`config.mk`:
```
export PLATFORM = ihp-sg13g2
export DESIGN_NAME = ifmap_rd_addr_gen
export DESIGN_NICKNAME = d
export VERILOG_FILES = /design/src/rtl/ifmap_pkg.sv /design/src/rtl/ifmap_credit_cnt.sv /design/src/rtl/ifmap_rd_addr_gen.sv
export SDC_FILE = /design/constraint.sdc
export NUM_CORES = 1
export LEC_CHECK = 0
export ABC_AREA = 1
export BUFFER_PORTS_ARGS = -buffer_cell sg13g2_buf_2
export CAP_MARGIN = 20
export CORE_UTILIZATION = 50
export CTS_CLUSTER_SIZE = 6
export DETAILED_ROUTE_END_ITERATION = 6
export GPL_TIMING_DRIVEN = 0
export MAX_ROUTING_LAYER = Metal4
export PLACE_DENSITY = 0.8
export SLEW_MARGIN = 20
export SYNTH_ARGS = -nofsm -noshare
export SYNTH_HDL_FRONTEND = slang
export SYNTH_SLANG_ARGS = --single-unit
```
`constraint.sdc`:
```
create_clock -name clk -period 1.2 [get_ports clk]
set_clock_uncertainty 0.1 [all_clocks]
set_input_delay 0.12 -clock clk [delete_from_list [all_inputs] [get_ports clk]]
set_output_delay 0.12 -clock clk [all_outputs]
set_load 0.03 [all_outputs]
```
`src/rtl/ifmap_pkg.sv`:
```
// Shared types and constants for the ifmap read-address generator:
// FSM states, filter codes and the read-address field layout.
package ifmap_pkg;

   typedef enum logic [1:0] {
      IDLE  = 2'd0,
      ISSUE = 2'd1,
      DRAIN = 2'd2,
      DONE  = 2'd3
   } state_t;

   localparam logic [1:0] FIL3    = 2'b00;
   localparam logic [1:0] FIL4    = 2'b01;
   localparam logic [1:0] FIL5    = 2'b10;
   localparam logic [1:0] FIL_BAD = 2'b11;

   localparam int ADDR_T_BIT   = 0;
   localparam int ADDR_Y_LSB   = 1;
   localparam int ADDR_X_LSB   = 7;
   localparam int ADDR_FIL_LSB = 13;
   localparam int ADDR_FIELD_W = 15;

   function automatic logic [ADDR_FIELD_W-1:0] pack_addr(input logic [1:0] fil,
                                                         input logic [5:0] x,
                                                         input logic [5:0] y,
                                                         input logic       t);
      logic [ADDR_FIELD_W-1:0] a;
      a = '0;
      a[ADDR_FIL_LSB +: 2] = fil;
      a[ADDR_X_LSB +: 6]   = x;
      a[ADDR_Y_LSB +: 6]   = y;
      a[ADDR_T_BIT]        = t;
      return a;
   endfunction

endpackage

```
`src/rtl/ifmap_credit_cnt.sv`:
```
// Outstanding-read credit counter: counts accepted addresses not yet
// answered by a returned data packet, floored at zero.
module ifmap_credit_cnt #(
   parameter int MAX_OUT = 4
) (
   input  logic clk,
   input  logic rst_n,
   input  logic inc,
   input  logic dec,
   output logic can_issue,
   output logic is_zero
);

   logic [3:0] cnt_q;

   always_ff @(posedge clk or negedge rst_n) begin
      if (!rst_n) begin
         cnt_q <= 4'd0;
      end else if (inc && !dec) begin
         cnt_q <= cnt_q + 4'd1;
      end else if (dec && !inc && (cnt_q != 4'd0)) begin
         cnt_q <= cnt_q - 4'd1;
      end
   end

   assign can_issue = (cnt_q < 4'(MAX_OUT));
   assign is_zero   = (cnt_q == 4'd0);

   // A simultaneous accept and return nets out; a stray return at zero is dropped.
   a_same_cycle : assert property (@(posedge clk) disable iff (!rst_n)
      (inc && dec) |=> (cnt_q == $past(cnt_q)));
   a_floor_zero : assert property (@(posedge clk) disable iff (!rst_n)
      (dec && !inc && (cnt_q == 4'd0)) |=> (cnt_q == 4'd0));

endmodule

```
`src/rtl/ifmap_rd_addr_gen.sv`:
```
// Walks the (x, y, t) read-address space of one ifmap layer, t innermost,
// throttled by an outstanding-read credit limit.
module ifmap_rd_addr_gen
   import ifmap_pkg::*;
#(
   parameter int MAX_OUT = 4,
   parameter int ADDR_W  = 15
) (
   input  logic              clk,
   input  logic              rst_n,
   input  logic              cmd_valid,
   output logic              cmd_ready,
   input  logic [5:0]        cmd_conv_size,
   input  logic [1:0]        cmd_fil_size,
   output logic              addr_valid,
   input  logic              addr_ready,
   output logic [ADDR_W-1:0] addr,
   input  logic              rdata_ret,
   output logic              busy,
   output logic              done,
   output logic              err
);

   state_t     state_q, state_d;
   logic [5:0] n_q, x_q, y_q;
   logic [1:0] fil_q;
   logic       t_q;
   logic       err_q;
   logic       can_issue, cnt_zero;
   logic       cmd_acc, addr_acc, last_addr;

   assign cmd_acc   = cmd_valid && cmd_ready;
   assign addr_acc  = addr_valid && addr_ready;
   assign last_addr = (x_q == n_q - 6'd1) && (y_q == n_q - 6'd1) && t_q;

   ifmap_credit_cnt #(.MAX_OUT(MAX_OUT)) u_credit (
      .clk       (clk),
      .rst_n     (rst_n),
      .inc       (addr_acc),
      .dec       (rdata_ret),
      .can_issue (can_issue),
      .is_zero   (cnt_zero)
   );

   always_ff @(posedge clk or negedge rst_n) begin
      if (!rst_n) state_q <= IDLE;
      else        state_q <= state_d;
   end

   always_comb begin
      state_d    = state_q;
      cmd_ready  = 1'b0;
      addr_valid = 1'b0;
      busy       = 1'b1;
      done       = 1'b0;
      case (state_q)
         IDLE: begin
            cmd_ready = 1'b1;
            busy      = 1'b0;
            // Illegal filter code is swallowed here; err is flagged a cycle later.
            if (cmd_valid && (cmd_fil_size != FIL_BAD)) begin
               state_d = (cmd_conv_size == 6'd0) ? DONE : ISSUE;
            end
         end
         ISSUE: begin
            addr_valid = can_issue;
            if (can_issue && addr_ready && last_addr) state_d = DRAIN;
         end
         DRAIN: begin
            if (cnt_zero) state_d = DONE;
         end
         DONE: begin
            done    = 1'b1;
            state_d = IDLE;
         end
         default: state_d = IDLE;
      endcase
   end

   always_ff @(posedge clk or negedge rst_n) begin
      if (!rst_n) begin
         n_q   <= 6'd0;
         fil_q <= 2'b00;
         x_q   <= 6'd0;
         y_q   <= 6'd0;
         t_q   <= 1'b0;
         err_q <= 1'b0;
      end else begin
         err_q <= cmd_acc && (cmd_fil_size == FIL_BAD);
         if (cmd_acc) begin
            n_q   <= cmd_conv_size;
            fil_q <= cmd_fil_size;
            x_q   <= 6'd0;
            y_q   <= 6'd0;
            t_q   <= 1'b0;
         end else if (addr_acc) begin
            t_q <= ~t_q;
            if (t_q) begin
               if (y_q == n_q - 6'd1) begin
                  y_q <= 6'd0;
                  x_q <= x_q + 6'd1;
               end else begin
                  y_q <= y_q + 6'd1;
               end
            end
         end
      end
   end

   assign addr = ADDR_W'(pack_addr(fil_q, x_q, y_q, t_q));
   assign err  = err_q;

endmodule

```
==> results of run 1 <==
[per-stage QoR]
stage	cell area [sq um]	utilization (%)	setup TNS [ns]	worst slack (ns)	hold WS, ns
final	4010	67.3	-2.77	-0.236	0.0131
after floorplan	3140	-	-0.889	-0.0875	0.117
after CTS	3880	65.2	-1.92	-0.160	0.00153
after global placement	3430	57.7	-3.18	-0.292	0.187
after global routing	4010	67.3	-4.55	-0.347	0.00484
after detailed placement	3490	58.6	-6.69	-0.514	0.198
[worst max-delay path, delay by kind of cell (launching register included)]
family        cells  cell delay [ns]
xor+xnor          2             0.26
simple gates      7             0.60
flops             1             0.20
buf+inv           2             0.16
[Yosys cell counts]
cell / n / share of area [%]
nor2b_1: 3 / 0.87
xor2_1: 2 / 0.93
nor2_2: 1 / 0.35
nor3_1: 5 / 1.5
nor2_1: 21 / 4.9
nand2b_1: 4 / 1.2
nand4_1: 7 / 2.4
nand2_2: 5 / 1.7
o21ai_1: 9 / 2.6
inv_1: 34 / 5.9
buf_4: 1 / 0.46
nand3_1: 16 / 4.6
a22oi_1: 3 / 1.0
a21oi_1: 8 / 2.3
nand2_1: 64 / 15
nor4_1: 1 / 0.35
mux2_1: 3 / 1.7
buf_1: 2 / 0.46
inv_2: 1 / 0.23
buf_8: 1 / 0.75
dfrbpq_1: 28 / 44
xnor2_1: 15 / 7.0
[cell families after synthesis]
logic type | count (synthesis) | synth area share, %
compound gates | 20 | 5.97
xor+xnor | 17 | 7.89
buf+inv | 39 | 7.83
flops | 28 | 43.9
mux | 3 | 1.74
simple gates | 127 | 32.7
[report_power, final]
group / internal, mW / switching (mW)
combinational: 0.949 / 1.27
sequential: 1.81 / 0.245
clock: 0.182 / 0.201
total: 2.95 / 1.72
[layer usage]
layer,wire [um],vias up
Metal1,-,916
Metal2,3550,705
Metal3,2560,50
Metal4,186,0
Metal5,0,-
[layout make-up]
class / count / area [sq um]
plain buffers: 4 / 52.6
clock buffers: 8 / 94.3
fillers: 297 / 1940
inverters: 35 / 205
multi-input cells: 167 / 1620
flip-flops and latches: 28 / 1380
repair buffers: 68 / 660
[sequential cells by signal (all words and copies together) (netlist names)]
register and cells:
n_q 6, x_q 6, fil_q 2, u_credit.cnt_q 4
state_q 2, t_q 1, y_q 6, err 1
[how the worst max path moves through the flow]
stage          depth (start not counted)      to  slack (ns)
3_3_place_gp                          10  y_q[5]       -0.29
3_5_place_dp                          11  x_q[1]       -0.51
4_1_cts                               12  x_q[5]       -0.16
6_report                              11  x_q[0]       -0.24
2_1_floorplan                         10  x_q[0]       -0.09
5_1_grt                               11  x_q[4]       -0.35
[repair_timing]
action / CTS / global route
pin swaps: 11 / 15
hold endpoints to repair: 4 / 1
setup buffers: 16 / 9
hold buffers: 4 / 1
endpoints found under the setup margin: 22 / 23
gates resized for setup: 25 / 20
==> run metrics, run 1 <==
stage delay of the slowest cell on the critical path=0.20 ns; count of TritonRoute iterations in the first routing pass=4; cells after synthesis=234; antenna violations before repair=0; CP most frequent cell=nand2_2; maximum count of clock buffers along a single path=2; portion of the post-synthesis area used by sequential elements=43.9%; ratio of routed vias to standard cells=5.39; pins over their fanout limit=0; GR Layer Usage Metal3=10.4%; max-slew violation count=0; root buffer cell=buf_4; num tapcells=0; net count of the mapped netlist=247; horizontal extent of the die=114 um; total inserted antenna cells=0; hold-critical path endpoint=err; number of distinct library cells after synthesis=22; Clock Sink Count=28; normalized max-slew margin=90.1%; Max Cap Viol=0; P&R area growth vs syn=28.1%; critical path endpoint category=register; cell leakage power=147 nW; count of routing violations after the opening detailed-route iteration=67; number of nets in the final layout=322; overall via count from detail_route=1671; height of the die=114 um; hold path depth=3; origin of the worst setup path=n_q[1]; Remaining DRCs=0; Final WS setup=-0.236 ns; slowest cell on the critical path=dfrbpq_2; pin count of the biggest net entering global routing=9; post-layout instance count excluding filler cells=310; Crit Path Class=reg -> reg; GRT Resource Usage Total=9.70%; Cell Count Post-Placement=274; number of antenna-violating nets in the routed design=0; Least-Margin Pin Slew=0.248 ns; placed wire-length estimate=4550 um; placement row count=20; power density over cell area=1160 nW/um^2; starting utilization of the core area=52.6%; buffers added on ports=32; GRT Metal2 Usage=18.3%; setup-violating endpoint count in the final report=15; share of the clock period used by the worst path=120%; reg-to-reg endpoint=x_q[0]; run status=finished, violations left; GRT Metal4 Usage=0.148%; aggregate global routing overflow=0; commonest non-fill, non-tap cell in the layout=nand2_1; Core Box Area=5950 sq um; Boundary Pins=33; worst hold-check path type=in -> reg; unrepaired setup endpoints after global routing=yes; flop-to-flop setup slack=-0.24 ns; Syn Area/Cell=13.4 sq um; peak supply drop=8.11 mV; CTS clock-pin slew for the worst setup and hold paths=0.05 ns; Skew-Pair Late Insertion Delay=0.20 ns; Final min period=1.44 ns; die outline area=13000 sq um; required arrival time at the worst endpoint=1.18 ns; fraction of final layout cells with drive strength greater than 1=29.4%; H-Tree Level Count=2; Reg2Reg Depth=11; TritonCTS buffer count=5; startpoint type of the worst setup path=register; TritonCTS clock tree=done; most heavily used metal layer in global routing=Metal2; start point of the worst min-delay path=cmd_fil_size[0]; number of global-route vias before repair=1714; Seq cells post-synth=28; Worst Path Arrival=1.42 ns; number of warnings printed during yosys synthesis=1; final WL=6300 um; cell area after synthesis=3130 sq um; crit path max fanout=7; first-pass GRT wire length=10400 um; worst flop-to-flop path startpoint=n_q[1]; most frequent cells in the layout=46 x nand2_1, 36 x buf_2, 29 x inv_1; violated checks=negative setup slack; highest achievable clock rate=696 MHz; drt wl/cell=20.3 um; weighted congestion reported at the end of routability-driven placement=0.608; Power Total=4.66 mW; final hold violation count=0; crit path cell chain=nor2_2 > nand4_1 > buf_1 > xnor2_1 > xnor2_1 > inv_1 > nand2_2 > nand2_2 > nand2_2 > nand2_1 > nand2_1
Power figures use the tool's default switching activity.
==> inputs of run 2 (changes only) <==
Settings changed: SYNTH_HIERARCHICAL from default to 1.
==> run 2 against run 1 <==
  * Largest power group unchanged
  * Synthesized cell count up 8.1%
  * Critical path type unchanged
  * Non-clock buffer count up 26
  * Critical path depth increased by 2
  * Sequential cell count did not move
  * Largest cell class unchanged
  * Clock power is 4% lower
  * Sequential power barely moved
  * Register-to-register slack better by 0.05 ns
  * Count of clock-buffer cells in the layout is 1 lower
  * Utilization rose by 1.4 points
  * Combinational power increased by 18%
  * Sequential share of layout area shrank 3.0 points
  * Final cell count grew 14%
  * The run still ends with negative setup slack unresolved
==> run metrics, run 2 <==
normalized max-slew margin=90.1% (about the same); cell type contributing the most total cell area after synthesis=dfrbpq_1 (unchanged); H-Tree Level Count=2 (unchanged); Sw Ratio=38.3% (was 36.8%); XOR/XNOR share of the synthesized area=8.80% (was 7.89%); total placed instance area=3690 sq um (was 3490 sq um); count of TritonRoute iterations in the first routing pass=4 (unchanged); portion of netlist area occupied by mux cells=0% (was 1.74%); crit path max fanout=4 (was 7); post-synthesis simple-gate area fraction=37.2% (was 32.7%); run status=finished, violations left (unchanged); pins over their fanout limit=0 (unchanged); number of antenna-violating nets in the routed design=0 (unchanged); GRT Resource Usage Total=9.88% (was 9.70%); count of routing violations after the opening detailed-route iteration=120 (was 67); biggest registers after layout=n_q: 6 flops, x_q: 6 flops, y_q: 6 flops (unchanged); cells after synthesis=253 (was 234); flop-to-flop setup slack=-0.19 ns (was -0.24 ns); cell area after synthesis=3300 sq um (was 3130 sq um); net count of the mapped netlist=266 (was 247); ratio of routed vias to standard cells=5.38 (was 5.39); number of nets in the final layout=367 (was 322); setup-violating endpoint count in the final report=17 (was 15); post-layout instance count excluding filler cells=354 (was 310); prevailing post-synth register cell=dfrbpq_1 (unchanged); horizontal extent of the die=116 um (was 114 um); Crit Path Class=reg -> reg (unchanged); most area-consuming cells after synthesis=dfrbpq_1 42%, nand2_1 15%, xnor2_1 7.5% (was dfrbpq_1 44%, nand2_1 15%, xnor2_1 7.0%); TritonCTS buffer count=5 (unchanged); Cell Count Post-Placement=293 (was 274); unrepaired setup endpoints after global routing=yes (unchanged); startpoint type of the worst setup path=register (unchanged); drt wl/cell=20.5 um (was 20.3 um); portion of the post-synthesis area used by sequential elements=41.6% (was 43.9%); starting utilization of the core area=51.6% (was 52.6%); final WL=7270 um (was 6300 um); maximum count of clock buffers along a single path=2 (unchanged); commonest non-fill, non-tap cell in the layout=nand2_1 (unchanged); cell leakage power=152 nW (was 147 nW); final design instance area without fill=4400 sq um (was 4010 sq um); pin count of the biggest net entering global routing=9 (unchanged); CTS clock-pin slew for the worst setup and hold paths=0.05 ns (about the same); Skew-Pair Late Insertion Delay=0.20 ns (about the same); die outline area=13500 sq um (was 13000 sq um); violated checks=negative setup slack (unchanged); number of global-route vias before repair=1828 (was 1714); dominant cell by count in the synthesized netlist=nand2_1 (unchanged); aggregate global routing overflow=0 (unchanged); combinational family with the most area after synthesis=simple AND/OR/NAND/NOR gates (unchanged); placement row count=21 (was 20); total inserted antenna cells=0 (unchanged); P&R area growth vs syn=33.4% (was 28.1%); buffers added on ports=32 (unchanged); Syn Area/Cell=13.0 sq um (was 13.4 sq um); number of distinct library cells after synthesis=24 (was 22); placed wire-length estimate=4790 um (was 4550 um); highest achievable clock rate=719 MHz (was 696 MHz); Remaining DRCs=0 (unchanged); list of most frequent post-synthesis cells=67 x nand2_1, 31 x inv_1, 28 x dfrbpq_1, 25 x nand3_1, 19 x nor2_1 (was 64 x nand2_1, 34 x inv_1, 28 x dfrbpq_1, 21 x nor2_1, 16 x nand3_1); root buffer cell=buf_4 (unchanged); area fraction in compound gates after synthesis=5.94% (was 5.97%); Core Box Area=6400 sq um (was 5950 sq um); fraction of post-synthesis cell area in the top cell type by area=41.6% (was 43.9%); first-pass GRT wire length=11000 um (was 10400 um); final hold violation count=0 (unchanged); weighted congestion reported at the end of routability-driven placement=0.587 (was 0.608); most frequent cells in the layout=51 x nand2_1, 49 x buf_1, 38 x buf_2 (was 46 x nand2_1, 36 x buf_2, 29 x inv_1); Boundary Pins=33 (unchanged); peak supply drop=19.6 mV (was 8.11 mV); fraction of final layout cells with drive strength greater than 1=29.9% (was 29.4%); Worst Path Arrival=1.37 ns (was 1.42 ns); Final min period=1.39 ns (was 1.44 ns); num tapcells=0 (unchanged); Max Cap Viol=0 (unchanged); required arrival time at the worst endpoint=1.18 ns (about the same); Clock Sink Count=28 (unchanged); worst hold-check path type=in -> reg (unchanged); antenna violations before repair=0 (unchanged); critical path endpoint category=register (unchanged); number of warnings printed during yosys synthesis=4 (was 1); height of the die=116 um (was 114 um); share of the clock period used by the worst path=116% (was 120%); combinational share of power=51.6% (was 47.6%); part of the total power dissipated in sequential elements=41.1% (was 44.1%); Seq cells post-synth=28 (unchanged); TritonCTS clock tree=done (unchanged); power density over cell area=1150 nW/um^2 (was 1160 nW/um^2); internal power=3.13 mW (was 2.95 mW); max-slew violation count=0 (unchanged); Final WS setup=-0.191 ns (was -0.236 ns); power dissipated by switching net loads=1.94 mW (was 1.72 mW); overall via count from detail_route=1906 (was 1671); clock group share of total power=7.3% (was 8.2%); Least-Margin Pin Slew=0.248 ns (about the same)
==> run 2: timing repair <==
item	CTS	global route
hold endpoints to repair	5	0
setup buffers	35	16
pin swaps	16	15
endpoints found under the setup margin	24	24
resized for setup	17	22
hold buffers	6	0
==> run 2: cell families after synthesis <==
group / Yosys count
AOI/OAI and AO/OA: 21
xor gates and xnor gates: 20
buffers and inverters: 37
DFF: 28
and+or+nand+nor: 147
==> run 2: worst max-delay path, stage by stage, from the launching register on <==
cell      delay (ns)
dfrbpq_2        0.20
buf_1           0.07
buf_4           0.08
xnor2_1         0.12
nand2_2         0.05
nand3_1         0.09
nor2_2          0.09
nand2_2         0.06
nor2_2          0.07
nand2_2         0.06
nand2_2         0.06
buf_2           0.11
nand3_1         0.07
nand2_1         0.05
==> run 2: final timing paths <==
check,startpoint,to,cells after the start
max in group asynchronous,rst_n,x_q[1],3
max,n_q[0],x_q[2],13
min,cmd_conv_size[5],n_q[5],3
max reg2reg,n_q[0],x_q[2],13
min reg2reg,fil_q[0],fil_q[0],2
min in group asynchronous,rst_n,y_q[4],3
==> run 2: power by group through the flow <==
| stage | clock (mW) | sequential (mW) | combinational (mW) |
|---|---|---|---|
| final | 0.369 | 2.08 | 2.62 |
| after global routing | 0.407 | 2.13 | 2.87 |
| after CTS | 0.373 | 2.08 | 2.28 |
| after detailed placement | 0 | 2.10 | 1.99 |
| after global placement | 0 | 2.09 | 1.93 |
| after floorplan | 0 | 2.19 | 1.36 |
==> run 2: cell type report <==
class,count,area (sq um)
plain buffers,4,49.0
clock buffers,7,87.1
fillers,326,2000
inverters,33,201
multi-input cells,188,1810
flip-flops and latches,28,1380
repair buffers,94,873
==> run 2: per-layer routing <==
layer / vias up / global-route usage [%] / wire (um)
Metal3: 65 / 10.0 / 2730
Metal2: 823 / 18.9 / 4090
Metal4: 0 / 0.597 / 450
Metal1: 1018 / - / -
Metal5: - / - / 0
==> run 2: stage by stage <==
stage	total power, mW	setup slack (ns)	hold slack (ns)	TNS (ns)	util (%)
2_1_floorplan	3.55	-0.0721	0.116	-0.873	-
3_3_place_gp	4.02	-0.250	0.189	-3.07	56.7
3_5_place_dp	4.09	-0.274	0.196	-4.80	57.6
4_1_cts	4.74	-0.143	0.00178	-1.87	65.5
5_1_grt	5.41	-0.305	0.0197	-4.28	68.8
6_report	5.07	-0.191	0.00854	-2.46	68.8
